<file path="src/rtl/spi_bus_arbiter.sv">
// spi_bus_arbiter
//   Round-robin arbiter that lets NUM_REQ requesters share one SPI controller.
//   One transaction is in flight at a time. The received word and a one-cycle
//   done pulse are returned to the requester that owns the transaction. A
//   watchdog aborts a transaction whose completion never arrives.
//
// Ports
//   clk           system clock
//   rst           synchronous active-high reset
//   req           per-requester request level
//   req_data      requester i word at [i*W +: W]
//   grant         one-hot owner of the current transaction
//   done          one-cycle completion pulse to the owner
//   err           qualifies done: 1 = watchdog abort
//   rx_data       last received word, valid from a done until the next done
//   enable_spi    one-cycle start strobe to the SPI controller
//   tx_byte_spi   word presented to the SPI controller
//   busy_spi      SPI controller busy (only looked at while idle)
//   complete_spi  SPI controller completion pulse
//   rx_byte_spi   SPI controller received word
module spi_bus_arbiter #(
  parameter int NUM_REQ               = 3,
  parameter int DATA_WIDTH_SPI_CONFIG = 16,
  parameter int TIMEOUT_CYCLES        = 4096
) (
  input  logic                                     clk,
  input  logic                                     rst,
  input  logic [NUM_REQ-1:0]                       req,
  input  logic [NUM_REQ*DATA_WIDTH_SPI_CONFIG-1:0] req_data,
  output logic [NUM_REQ-1:0]                       grant,
  output logic [NUM_REQ-1:0]                       done,
  output logic                                     err,
  output logic [DATA_WIDTH_SPI_CONFIG-1:0]         rx_data,
  output logic                                     enable_spi,
  output logic [DATA_WIDTH_SPI_CONFIG-1:0]         tx_byte_spi,
  input  logic                                     busy_spi,
  input  logic                                     complete_spi,
  input  logic [DATA_WIDTH_SPI_CONFIG-1:0]         rx_byte_spi
);

  localparam int W     = DATA_WIDTH_SPI_CONFIG;
  localparam int IDX_W = (NUM_REQ > 1) ? $clog2(NUM_REQ) : 1;
  localparam int WD_W  = $clog2(TIMEOUT_CYCLES);

  typedef enum logic [1:0] {
    S_IDLE  = 2'd0,
    S_ISSUE = 2'd1,
    S_WAIT  = 2'd2,
    S_DONE  = 2'd3
  } state_t;

  state_t             state_q;
  logic [NUM_REQ-1:0] grant_q;
  logic [NUM_REQ-1:0] done_q;
  logic               err_q;
  logic [W-1:0]       rx_q;
  logic               en_q;
  logic [W-1:0]       tx_q;
  logic [WD_W-1:0]    wd_q;
  logic [IDX_W-1:0]   last_q;
  logic [IDX_W-1:0]   owner_q;

  logic [IDX_W:0]     pick_d;
  logic [W-1:0]       sel_data_d;
  logic [NUM_REQ-1:0] sel_grant_d;

  // Returns {valid, index} of the first requester found when searching
  // upward from last+1, wrapping modulo NUM_REQ. The loop runs from the
  // farthest candidate to the nearest so the nearest one is written last.
  function automatic logic [IDX_W:0] rr_pick(input logic [NUM_REQ-1:0] r,
                                             input logic [IDX_W-1:0]   last);
    logic [IDX_W:0] res;
    int             idx;
    res = '0;
    for (int k = NUM_REQ; k >= 1; k--) begin
      idx = (int'(last) + k) % NUM_REQ;
      if (r[idx[IDX_W-1:0]]) res = {1'b1, IDX_W'(idx)};
    end
    return res;
  endfunction

  // Winner selection and its word / one-hot grant
  always_comb begin
    pick_d      = rr_pick(req, last_q);
    sel_data_d  = '0;
    sel_grant_d = '0;
    for (int i = 0; i < NUM_REQ; i++) begin
      if (IDX_W'(i) == pick_d[IDX_W-1:0]) begin
        sel_data_d     = req_data[i*W +: W];
        sel_grant_d[i] = 1'b1;
      end
    end
  end

  // Control FSM with registered outputs
  always_ff @(posedge clk) begin
    if (rst) begin
      state_q <= S_IDLE;
      grant_q <= '0;
      done_q  <= '0;
      err_q   <= 1'b0;
      rx_q    <= '0;
      en_q    <= 1'b0;
      tx_q    <= '0;
      wd_q    <= '0;
      last_q  <= IDX_W'(NUM_REQ - 1);
      owner_q <= '0;
    end else begin
      en_q   <= 1'b0;
      done_q <= '0;
      case (state_q)
        S_IDLE: begin
          if (!busy_spi && pick_d[IDX_W]) begin
            state_q <= S_ISSUE;
            owner_q <= pick_d[IDX_W-1:0];
            grant_q <= sel_grant_d;
            tx_q    <= sel_data_d;
            en_q    <= 1'b1;
          end
        end
        S_ISSUE: begin
          wd_q    <= '0;
          state_q <= S_WAIT;
        end
        S_WAIT: begin
          // A completion on the same cycle as the timeout takes precedence.
          if (complete_spi) begin
            rx_q    <= rx_byte_spi;
            err_q   <= 1'b0;
            done_q  <= grant_q;
            state_q <= S_DONE;
          end else if (wd_q == WD_W'(TIMEOUT_CYCLES - 1)) begin
            err_q   <= 1'b1;
            done_q  <= grant_q;
            state_q <= S_DONE;
          end else begin
            wd_q <= wd_q + 1'b1;
          end
        end
        S_DONE: begin
          last_q  <= owner_q;
          grant_q <= '0;
          state_q <= S_IDLE;
        end
        default: state_q <= S_IDLE;
      endcase
    end
  end

  assign grant       = grant_q;
  assign done        = done_q;
  assign err         = err_q;
  assign rx_data     = rx_q;
  assign enable_spi  = en_q;
  assign tx_byte_spi = tx_q;

endmodule

</file>
<file path="config.mk">
export PLATFORM = ihp-sg13g2
export DESIGN_NAME = spi_bus_arbiter
export DESIGN_NICKNAME = d
export VERILOG_FILES = /design/src/rtl/spi_bus_arbiter.sv
export SDC_FILE = /design/constraint.sdc
export NUM_CORES = 1
export LEC_CHECK = 0
export ABC_AREA = 0
export BUFFER_PORTS_ARGS = -buffer_cell sg13g2_buf_2
export CAP_MARGIN = 20
export CORE_MARGIN = 22
export CORE_UTILIZATION = 30
export DETAILED_ROUTE_END_ITERATION = 12
export GPL_TIMING_DRIVEN = 0
export HOLD_SLACK_MARGIN = 0.05
export MAX_ROUTING_LAYER = Metal4
export PLACE_DENSITY = 0.6
export SYNTH_ARGS = -nofsm -noshare
export SYNTH_HDL_FRONTEND = slang
export SYNTH_SLANG_ARGS = --single-unit
</file>
<file path="constraint.sdc">
create_clock -name clk -period 1.2 [get_ports clk]
set_clock_uncertainty 0.2 [all_clocks]
set_input_delay 0.18 -clock clk [delete_from_list [all_inputs] [get_ports clk]]
set_output_delay 0.18 -clock clk [all_outputs]
set_load 0.1 [all_outputs]
</file>
# ---- Word-level counts from Yosys, hierarchy flattened
# Index checks and enable logic that the tools add are counted.
dict set report op_classes {
  addsub 4
  multipliers 0
  n_div 3
  order_cmp 3
  eq_ne 10
  n_shift 0
  n_mux 29
  n_bitwise 2
  reduce_logical 15
}
# cell count
set op_table {}
lappend op_table {{32-bit by 3-bit remainder unit with 32-bit output, second input constant} 3}
lappend op_table {{16-bit 2-to-1 mux} 3}
lappend op_table {{12-bit 2-to-1 mux} 2}
lappend op_table {{12-bit one-hot mux with 2 select lines} 1}
lappend op_table {{3-bit 2-to-1 mux} 6}
lappend op_table {{12-bit by 1-bit adder with 12-bit output, second input constant} 1}
lappend op_table {{12-bit == test, second input constant} 1}
lappend op_table {{2-bit AND reduction} 5}
lappend op_table {{2-bit by 3-bit less-than comparator with 1-bit output, second input constant} 3}
lappend op_table {{1-bit 2-to-1 mux} 9}
lappend op_table {{2-bit one-hot mux with 4 select lines} 1}
lappend op_table {{2-bit by 2-bit adder with 3-bit output, second input constant} 2}
lappend op_table {{1-bit binary-select mux with 2-bit select} 3}
lappend op_table {{2-bit 2-to-1 mux} 3}
lappend op_table {{2-bit != test, second input constant} 3}
lappend op_table {{3-bit one-hot mux with 2 select lines} 1}
lappend op_table {{2-bit nonzero test} 3}
lappend op_table {{2-bit == test, second input constant} 2}
lappend op_table {{2-bit zero test} 2}
lappend op_table {{2-bit OR reduction} 2}
lappend op_table {{2-bit by 1-bit adder with 3-bit output, second input constant} 1}
lappend op_table {{3-bit != test, second input constant} 1}
lappend op_table {{3-bit AND reduction} 1}
lappend op_table {{1-bit by 2-bit == test with 1-bit output, first input constant} 1}
lappend op_table {{5 further kinds} 6}
dict set report totals {
  ff_bits 58
  latch_bits 0
  ramBits 0
  romBits 0
  output_inout_bits 40
  elab_cells 76
  n_memories 0
}

# ---- Logic depth before layout (Yosys ltp)
# Gate-level depths: netlist of run 1.
dict set report depth {
  depth_word 11
  mapped_depth 7
}

# ---- Worst setup path after synthesis of run 1
# OpenSTA, ideal clock, no wires.
dict set report synth_timing {
  path_type {reg-to-reg}
  from {reg wd_q[0]}
  to {reg wd_q[4]}
  setup_time_ps 138
  arrival_ps 935
  t_required_ps 862
  path_slack_ps -73
  stages_incl_launch_ff 6
  n_path_buf 0
  synth_period_minus_slack_ps 1273
  cell_sequence {dfrbpq_1 nand3_1 nor3_2 a21o_2 nand2_2 a221oi_1}
}
dict set report synth_via {
  elab_chain_cells 4
}
# item line_no
set synth_rtl {}
lappend synth_rtl {{start, declared} 59} ;# logic [WD_W-1:0] wd_q;
lappend synth_rtl {{start signal, assigned} 137} ;# wd_q <= wd_q + 1'b1;
lappend synth_rtl {{12-bit by 1-bit adder with 12-bit output} 137}
lappend synth_rtl {{12-bit 2-to-1 mux} 132} ;# end else if (wd_q == WD_W'(TIMEOUT_CYCLES - 1)) begin
lappend synth_rtl {{12-bit 2-to-1 mux} 127} ;# if (complete_spi) begin
lappend synth_rtl {{12-bit one-hot mux with 2 select lines} 111} ;# case (state_q)
# Several ways; a longest one is shown, not always the timed one. The select of a mux whose other input is x is not followed.
# A chain may end at the register's enable or synchronous reset.

# ---- Worst setup path after layout of run 1
dict set report layout_timing {
  from {reg last_q[1]}
  to {reg tx_q[12], in the netlist tx_byte_spi[12]}
}
dict set report layout_via {
  elab_chain_cells 11
}
# item line_no
set layout_rtl {}
lappend layout_rtl {{start, declared} 60} ;# logic [IDX_W-1:0] last_q;
lappend layout_rtl {{start signal, assigned} 106} ;# last_q <= IDX_W'(NUM_REQ - 1);
lappend layout_rtl {{start signal, assigned} 141} ;# last_q <= owner_q;
lappend layout_rtl {{2-bit by 2-bit adder with 3-bit output} 76} ;# idx = (int'(last) + k) % NUM_REQ;
lappend layout_rtl {{32-bit by 3-bit remainder unit with 32-bit output} 76}
lappend layout_rtl {{1-bit binary-select mux with 2-bit select} 77} ;# if (r[idx[IDX_W-1:0]]) res = {1'b1, IDX_W'(idx)};
lappend layout_rtl {{1-bit 2-to-1 mux (not written as such)} 77}
lappend layout_rtl {{3-bit 2-to-1 mux (2 in series)} 77}
lappend layout_rtl {{3-bit 2-to-1 mux (*)} 77}
lappend layout_rtl {{2-bit zero test} 88} ;# if (IDX_W'(i) == pick_d[IDX_W-1:0]) begin
lappend layout_rtl {{16-bit 2-to-1 mux (3 in series)} 88}
lappend layout_rtl {{end signal, assigned} 117} ;# tx_q <= sel_data_d;
lappend layout_rtl {{end, declared} 58} ;# logic [W-1:0] tx_q;
# Mark *: on every way between the ends. The rest lies on a longest branch, timed or not. The select of a mux whose other input is x is not followed.

==> results of run 1 <==
==> cells in the mapped netlist, drive strengths merged <==
library cell	count	area (µm²)
nand2	65	479.0
a21o	9	116.1
a22oi	3	32.55
and3	4	50.80
and4	1	14.52
nor4	3	32.66
inv	27	147.0
nand3	7	63.50
or4	1	14.52
tiehi	1	7.258
or3	1	14.52
nand4	2	21.77
dfrbpq	58	2841
o21ai	7	63.50
and2	6	54.43
buf	20	176.0
nor2	10	76.20
nor2b	4	39.92
mux2	2	36.29
nand2b	7	63.50
nor3	8	87.09
a21oi	33	304.8
or2	2	18.14
nand3b	4	50.80
a221oi	35	508.0
==> area by class of cell <==
type / instances / area (µm²)
repair buffers: 247 / 2987
fillers: 950 / 8061
clock buffers: 26 / 457.2
tie cells: 58 / 420.9
plain buffers: 19 / 254.0
multi-input cells: 214 / 2364
inverters: 27 / 147.0
clock inverters: 6 / 32.66
flip-flops and latches: 58 / 2867
==> logic make-up after synthesis <==
group,after synthesis
compound gates,87
buf+inv,47
flops,58
mux,2
other cells,1
simple gates,125
==> worst max-delay path by stage <==
stage	slack, ns	endpoint	startpoint	cells past startpoint
floorplan	-0.05	wd_q[10]	wd_q[0]	5
finish	-0.21	tx_byte_spi[12]	last_q[1]	9
global placement	-0.24	done[2]	wd_q[0]	5
detailed placement	-0.59	tx_byte_spi[14]	req[0]	10
CTS	-0.15	tx_byte_spi[14]	last_q[1]	9
global route	-0.26	tx_byte_spi[14]	last_q[1]	8
==> per-stage QoR <==
step	setup WS (ns)	hold WS, ns
floorplan	-0.04700	0.07391
global placement	-0.2444	0.07947
detailed placement	-0.5913	0.08212
CTS	-0.1509	-0.05542
global route	-0.2576	-0.04912
finish	-0.2099	-0.04369
==> timing repair <==
action	CTS	global route
endpoints found under the hold margin	39	2
pin swaps	42	40
gates cloned	0	0
endpoints found under the setup margin	51	54
setup buffers	38	17
resized for setup	58	52
==> power by group <==
part / internal, mW / switching, mW
Sequential: 2.73 / 0.0340
Combinational: 0.408 / 0.571
Clock: 1.10 / 0.643
==> layer usage <==
metal   global-route usage  share of wire  vias up
Metal2              0.2152           0.60     1736
Metal3             0.09100           0.35      173
Metal4            0.002630          0.058        0
Metal5                   -              0        -
Metal1                   -              -     1784
==> flip-flops by register name (all words and copies together), names as in the netlist <==
| signal | cells |
|---|---|
| done | 3 |
| enable_spi | 1 |
| err | 1 |
| grant | 3 |
| last_q | 2 |
| owner_q | 2 |
| rx_data | 16 |
| state_q | 2 |
| tx_byte_spi | 16 |
| wd_q | 12 |
==> worst max-delay path: cells and delay by family (launching register included) <==
family,cells,cell delay [ns]
buffers and inverters,4,0.36
AO/OA/AOI/OAI,3,0.34
flip-flops,1,0.20
AND/OR/NAND/NOR,2,0.14
==> metrics.txt, run 1 <==
post-synthesis xor/xnor area fraction=0; CTS tree=done; DRC=0; Metal4 routed WL=1013 µm; CTS Sinks=58; Distinct cells, synth=34; global-route wire length before repair=25230 µm; cell area after synthesis=5314 µm²; pin count of the biggest net entering global routing=17; slew at the pin closest to its max-slew limit=0.2309 ns; htree depth=4; GRT Residual Overflow=0; maximum VDD drop=0.008507 V; Synth Warn #=1; clock tree root buffer cell=buf_4; Iteration-0 DRC Markers=290; non-filler cells, final=655; diodes inserted=0; DP HPWL=11030 µm; reg2reg path depth=9; sequential share of the synthesized area=0.5347; Startpoint Class=register; syn_area_per_cell=16.61 µm²; hold depth=5; Final Cell Area=9529 µm²; Routed WL=17450 µm; # Taps=0; reg2reg end=tx_byte_spi[12]; fin util=0.5417; PnR Total Power=5.487 mW; vias=3693; Num CTS Buffers=17; Critical Path Fanout Max=8; WP data required=1.18 ns; die height=177.1 µm; relative slew slack=0.9079; post-synthesis mux area share=0.006828; Hold/Removal Path Class=in -> reg; Critical R2R Launch=last_q[1]; hold_buf cts=68; Gate Count Post-Synth=320; Max stage delay on crit path=0.20 ns; synthesis-stage register bit count=58; post-synthesis simple-gate area fraction=0.2035; CTS Buffer Depth=2; P_leak=587.3 nW; PwrDens=575.8 nW/µm²; setup violators final=35; commonest non-fill, non-tap cell in the layout=buf_2; most frequent cells in the layout=117 x buf_2, 68 x dlygate4sd3_1, 63 x buf_1; Vias per Instance=5.638; Worst Path Arrival=1.39 ns; failing checks=negative hold slack, max-fanout violations, negative setup slack; RSZ-0062 raised after global routing=true; WL Metal2=10390 µm; antenna-violating nets left=0; max-fanout violation count=1; Worst Hold Path EP=owner_q[0]; Synth-to-Final Area Change=79.31%; insertion delay to the later sink of the worst-skew pair=0.34 ns; Port Buffers=110; Hold Crit Start=busy_spi; final hold slack=-0.04369 ns; Initial DRT Pass Iterations=4; WS Path Type=reg -> reg; initial core utilization=0.3021; Final Hold Fails=2; status=finished with violations; largest family of logic cells by synthesized area=simple AND/OR/NAND/NOR gates; Worst-path clk slew=0.03 ns; Final Max Slew Viols=0; Final TNS setup=-4.081 ns; complex-gate fraction of the synthesized area=0.1929; Core Box Area=17590 µm²; Die W=177.1 µm; vias in the first global route=3533; Tmin final=1.410 ns; GPL Wtd Cong=0.6093; Die ar.=31360 µm²; Max-Cap Viols=0; DP Cell Count=504; fin worst setup slack=-0.2099 ns; Crit-path slowest cell=dfrbpq_2; crit share post-route=1.175; CP Capture Type=register; WL Metal3=6053 µm; CP Cell Sequence=a21o_1 > a221oi_1 > buf_2 > buf_8 > nor2_2 > buf_8 > buf_16 > nand2_2 > a221oi_1; FP Rows=35; WL/cell=26.64 µm; antenna violations before repair=0; share of cells above drive strength 1=0.3557; r2r setup slk=-0.21 ns; Peak Freq=709.2 MHz; Area after DPL=6907 µm²; GRT Util Overall=0.1018; io pins=111; fin nets=713
No activity file was read; power rests on OpenSTA's default activity.
==> inputs of run 2 (changes only) <==
--- a/config.mk
+++ b/config.mk
@@ -9,12 +9,13 @@
 export BUFFER_PORTS_ARGS = -buffer_cell sg13g2_buf_2
 export CAP_MARGIN = 20
 export CORE_MARGIN = 22
-export CORE_UTILIZATION = 30
+export CORE_UTILIZATION = 46
 export DETAILED_ROUTE_END_ITERATION = 12
 export GPL_TIMING_DRIVEN = 0
 export HOLD_SLACK_MARGIN = 0.05
 export MAX_ROUTING_LAYER = Metal4
-export PLACE_DENSITY = 0.6
+export PLACE_DENSITY = 0.83
+export SETUP_SLACK_MARGIN = 0.5
 export SYNTH_ARGS = -nofsm -noshare
 export SYNTH_HDL_FRONTEND = slang
 export SYNTH_SLANG_ARGS = --single-unit
==> run 2 against run 1 <==
- the run still ends with negative hold slack, max-fanout violations, negative setup slack unresolved
- flip-flop and latch count did not move
- sequential share of layout area shrank 3.6 points
- power is 12% higher
- largest cell class unchanged
- sequential power is 3% higher
- maximum frequency decreased by 16%
- critical endpoint is now tx_byte_spi[5]
- global-route usage is 11 points higher
- clock power up 5%
- clock-buffer cell count shrank 5
- via count grew 34%
- wire length is 83% higher
- utilization up 44 points
- non-clock buffer count down 6
==> metrics.txt, run 2 (same netlist as run 1, synthesis figures left out) <==
GPL Wtd Cong=0.6485; Startpoint Class=register; Multi-input gate area=2586 µm²; CTS Buffer Depth=2; pin count of the biggest net entering global routing=17; PnR Total Power=6.142 mW; Port Buffers=110; fin worst setup slack=-0.4812 ns; GRT Util Overall=0.2089; CTS Sinks=58; DP HPWL=10730 µm; commonest non-fill, non-tap cell in the layout=buf_2; Area after DPL=7125 µm²; max-fanout violation count=1; Synth-to-Final Area Change=108.4%; CP Capture Type=register; relative slew slack=0.8353; most frequent cells in the layout=95 x buf_2, 86 x buf_1, 58 x tiehi; fin nets=707; Peak Freq=594.8 MHz; antenna violations before repair=0; slew at the pin closest to its max-slew limit=0.4129 ns; final hold slack=-0.1798 ns; share of cells above drive strength 1=0.5512; Iteration-0 DRC Markers=964; WP data required=1.13 ns; DRC=0; DP Cell Count=504; GRT Residual Overflow=0; Fillers=94; Initial DRT Pass Iterations=6; vias in the first global route=4158; insertion delay to the later sink of the worst-skew pair=0.34 ns; WS Path Type=reg -> reg; Core Box Area=11330 µm²; crit share post-route=1.401; Hold/Removal Path Class=in -> reg; die height=151.5 µm; Worst Path Arrival=1.61 ns; Worst-path clk slew=0.04 ns; Num CTS Buffers=17; WL/cell=49.72 µm; register area=2938 µm²; setup slack at placement=-0.4712 ns; Max-Cap Viols=0; # Taps=0; status=finished with violations; Die ar.=22950 µm²; antenna-violating nets left=0; clock tree root buffer cell=buf_4; setup violators final=56; vias=4933; fin util=0.9777; Tmin final=1.681 ns; Final TNS setup=-13.80 ns; Final Cell Area=11080 µm²; Critical Path Fanout Max=6; diodes inserted=0; Vias per Instance=7.660; failing checks=negative hold slack, max-fanout violations, negative setup slack; P_leak=207.2 nW; Final Hold Fails=29; Routed WL=32020 µm; RSZ-0062 raised after global routing=true; Die W=151.5 µm; PwrDens=554.5 nW/µm²; htree depth=4; initial core utilization=0.4691; io pins=111; FP Rows=28; CTS tree=done; maximum VDD drop=0.01039 V; non-filler cells, final=644; global-route wire length before repair=36560 µm; Final Max Slew Viols=0
==> run 2: changes by cell type in the layout (fill, tap and decap cells not counted), moves of 13 or more <==
cell | before | now
dlygate4sd3_1 | 68 | 3
buf_16 | 6 | 53
dfrbpq_1 | 44 | 5
dfrbpq_2 | 14 | 53
buf_1 | 63 | 86
nand2_1 | 35 | 12
nand2_2 | 30 | 53
buf_2 | 117 | 95
a21oi_1 | 22 | 3
a21oi_2 | 11 | 30
buf_8 | 27 | 40
==> run 2: final timing paths <==
kind | to | depth (start not counted) | slack [ns] | from
setup / recovery | tx_byte_spi[5] | 8 | -0.48 | last_q[1]
setup reg to reg | tx_byte_spi[5] | 8 | -0.48 | last_q[1]
hold reg to reg | tx_byte_spi[4] | 2 | 0.16 | tx_byte_spi[4]
hold / removal | rx_data[6] | 3 | -0.18 | rx_byte_spi[6]
==> run 2: worst max-delay path: stages, from the launching register on <==
cell      delay, ns
dfrbpq_2       0.21
a21o_1         0.12
a221oi_1       0.10
buf_2          0.14
buf_2          0.10
nor2_2         0.12
buf_8          0.12
nand2_2        0.06
a221oi_1       0.30
==> run 2: metal layers <==
layer	global-route usage	vias to the layer above	routed length, µm
Metal5	-	-	0
Metal1	-	1764	-
Metal3	0.1873	818	11650
Metal4	0.03564	0	6873
Metal2	0.4108	2351	13500
==> run 2: repair_timing <==
action	CTS	global route
hold endpoints to repair	38	35
pin swaps	48	50
endpoints found under the setup margin	98	98
hold buffers	2	1
setup buffers	69	41
gates resized for setup	250	50
==> run 2: area by class of cell <==
| class | count | share of cell area |
|---|---|---|
| flip-flops and latches | 58 | 0.2652 |
| tie cells | 58 | 0.03800 |
| clock buffers | 21 | 0.03800 |
| clock inverters | 6 | 0.002948 |
| plain buffers | 20 | 0.03964 |
| inverters | 27 | 0.01441 |
| repair buffers | 240 | 0.3684 |
| multi-input cells | 214 | 0.2334 |
==> run 2: where the power goes <==
part / switching [mW] / total (mW) / internal (mW)
Clock: 0.784 / 1.84 / 1.06
Sequential: 0.0881 / 2.84 / 2.75
Combinational: 0.758 / 1.46 / 0.702
Total: 1.63 / 6.14 / 4.51
==> inputs of run 3 (changes only) <==
--- a/config.mk
+++ b/config.mk
@@ -8,6 +8,7 @@
 export ABC_AREA = 0
 export BUFFER_PORTS_ARGS = -buffer_cell sg13g2_buf_2
 export CAP_MARGIN = 20
+export CORE_ASPECT_RATIO = 0.8
 export CORE_MARGIN = 22
 export CORE_UTILIZATION = 46
 export DETAILED_ROUTE_END_ITERATION = 12
==> run 3 against run 2 <==
- the run still ends with negative hold slack, max-fanout violations, negative setup slack unresolved
- setup slack lost 0.0012 ns
- final cell count shrank 0.16%
- sequential share of layout area up 1.0 points
- register-to-register slack about the same
- hold slack is essentially flat
- sequential power barely moved
- die area is 0.25% higher
- flip-flop and latch count did not move
==> metrics.txt, run 3 (same netlist as run 1, synthesis figures left out) <==
die height=140.1 µm; vias in the first global route=4073; reg2reg path depth=8; Synth-to-Final Area Change=100.5%; global-route wire length before repair=33850 µm; Port Buffers=110; CTS tree=done; vias=4739; final hold slack=-0.1794 ns; Die ar.=23010 µm²; io pins=111; most frequent cells in the layout=97 x buf_1, 89 x buf_2, 58 x tiehi; fin nets=706; Final Max Slew Viols=0; GPL Wtd Cong=0.6144; failing checks=negative hold slack, max-fanout violations, negative setup slack; Iteration-0 DRC Markers=893; Vias per Instance=7.370; pin count of the biggest net entering global routing=17; FP Rows=25; status=finished with violations; htree depth=4; GRT Metal4 Usage=0.03334; Startpoint Class=register; setup violators final=53; RSZ-0062 raised after global routing=true; PwrDens=560.1 nW/µm²; share of cells above drive strength 1=0.4821; Worst Hold Path EP=rx_data[2]; Fillers=153; Critical Path Fanout Max=8; r2r setup slk=-0.48 ns; grt Metal3 use=0.1848; GRT Residual Overflow=0; Routed WL=29860 µm; DP HPWL=10720 µm; Final Cell Area=10650 µm²; fin worst setup slack=-0.4824 ns; slew at the pin closest to its max-slew limit=0.3630 ns; Metal2 usage=0.3562; Critical R2R Launch=last_q[1]; initial core utilization=0.4686; reg2reg end=tx_byte_spi[4]; WL/cell=46.44 µm; CTS Sinks=58; Worst-path clk slew=0.03 ns; antenna-violating nets left=0; Max-Cap Viols=0; maximum VDD drop=0.01847 V; crit share post-route=1.402; global route hottest layer=Metal2; max-fanout violation count=1; GRT Util Overall=0.1908; Core Box Area=11340 µm²; Die W=164.2 µm; WS Path Type=reg -> reg; Hold/Removal Path Class=in -> reg; Area after DPL=7125 µm²; CTS Buffer Depth=2; relative slew slack=0.8552; Initial DRT Pass Iterations=5; CP Capture Type=register; DRC=0; Peak Freq=594.4 MHz; Hold Crit Start=rx_byte_spi[2]; WP data required=1.17 ns; hold depth=3; commonest non-fill, non-tap cell in the layout=buf_1; Tmin final=1.682 ns; clock tree root buffer cell=buf_4; Worst Path Arrival=1.65 ns; P_leak=216.9 nW; # Taps=0; Final Hold Fails=26; Final TNS setup=-14.26 ns; diodes inserted=0; insertion delay to the later sink of the worst-skew pair=0.34 ns; antenna violations before repair=0; Num CTS Buffers=17; PnR Total Power=5.968 mW
## run 3: cell types whose count changed in the layout (fill, tap and decap cells not counted), moves of 3 or more
cell / change
buf_8: -5
buf_2: -6
a21oi_2: -3
dlygate4sd3_1: +4
nand2_1: +21
buf_1: +11
nand2_2: -21
buf_16: -7
a21oi_1: +3
## run 3: layer usage
metal | vias to the layer above | wire [µm]
Metal1 | 1765 | -
Metal2 | 2286 | 13140
Metal3 | 688 | 11350
Metal4 | 0 | 5379
Metal5 | - | 0
## run 3: stage by stage
step	std cells	worst slack, ns	hold WS (ns)	util
5_1_grt	643	-0.5817	-0.2087	0.9395
3_5_place_dp	504	-0.6267	0.07776	0.6283
6_report	643	-0.4824	-0.1794	0.9395
4_1_cts	596	-0.1895	-0.1867	0.8835
2_1_floorplan	377	-0.04267	0.07372	-
3_3_place_gp	487	-0.2009	0.07490	0.6174
## run 3: worst max path at each step
stage / startpoint / endpoint / slack [ns]
after floorplan: wd_q[0] / wd_q[10] / -0.04
after global placement: wd_q[1] / done[0] / -0.20
after detailed placement: req[0] / tx_byte_spi[13] / -0.63
after CTS: last_q[1] / tx_byte_spi[2] / -0.19
after global routing: last_q[1] / tx_byte_spi[4] / -0.58
final: last_q[1] / tx_byte_spi[4] / -0.48
## run 3: power breakdown
part	switching (mW)	internal (mW)
Combinational	0.713	0.615
Sequential	0.0865	2.75
Clock	0.745	1.06
Total	1.54	4.42
## run 3: layout make-up
type	count	area (µm²)	area share
clock inverters	6	32.66	0.003065
plain buffers	20	342.9	0.03219
multi-input cells	214	2480	0.2328
tie cells	58	420.9	0.03951
repair buffers	239	3861	0.3624
flip-flops and latches	58	2934	0.2754
clock buffers	21	420.9	0.03951
inverters	27	161.5	0.01516
## run 3: what timing repair did
action | CTS | global route
resized for setup | 198 | 46
pin swaps | 41 | 37
hold buffers | 5 | 2
hold endpoints to repair | 42 | 35
setup buffers | 60 | 45
setup endpoints to repair | 98 | 98
## run 3: critical path: stages (launching register included)
cell and delay, ns:
dfrbpq_2 0.22, a21o_1 0.16, a221oi_1 0.23, buf_2 0.16
buf_8 0.08, buf_8 0.07, buf_16 0.07, a221oi_1 0.11
a221oi_1 0.22
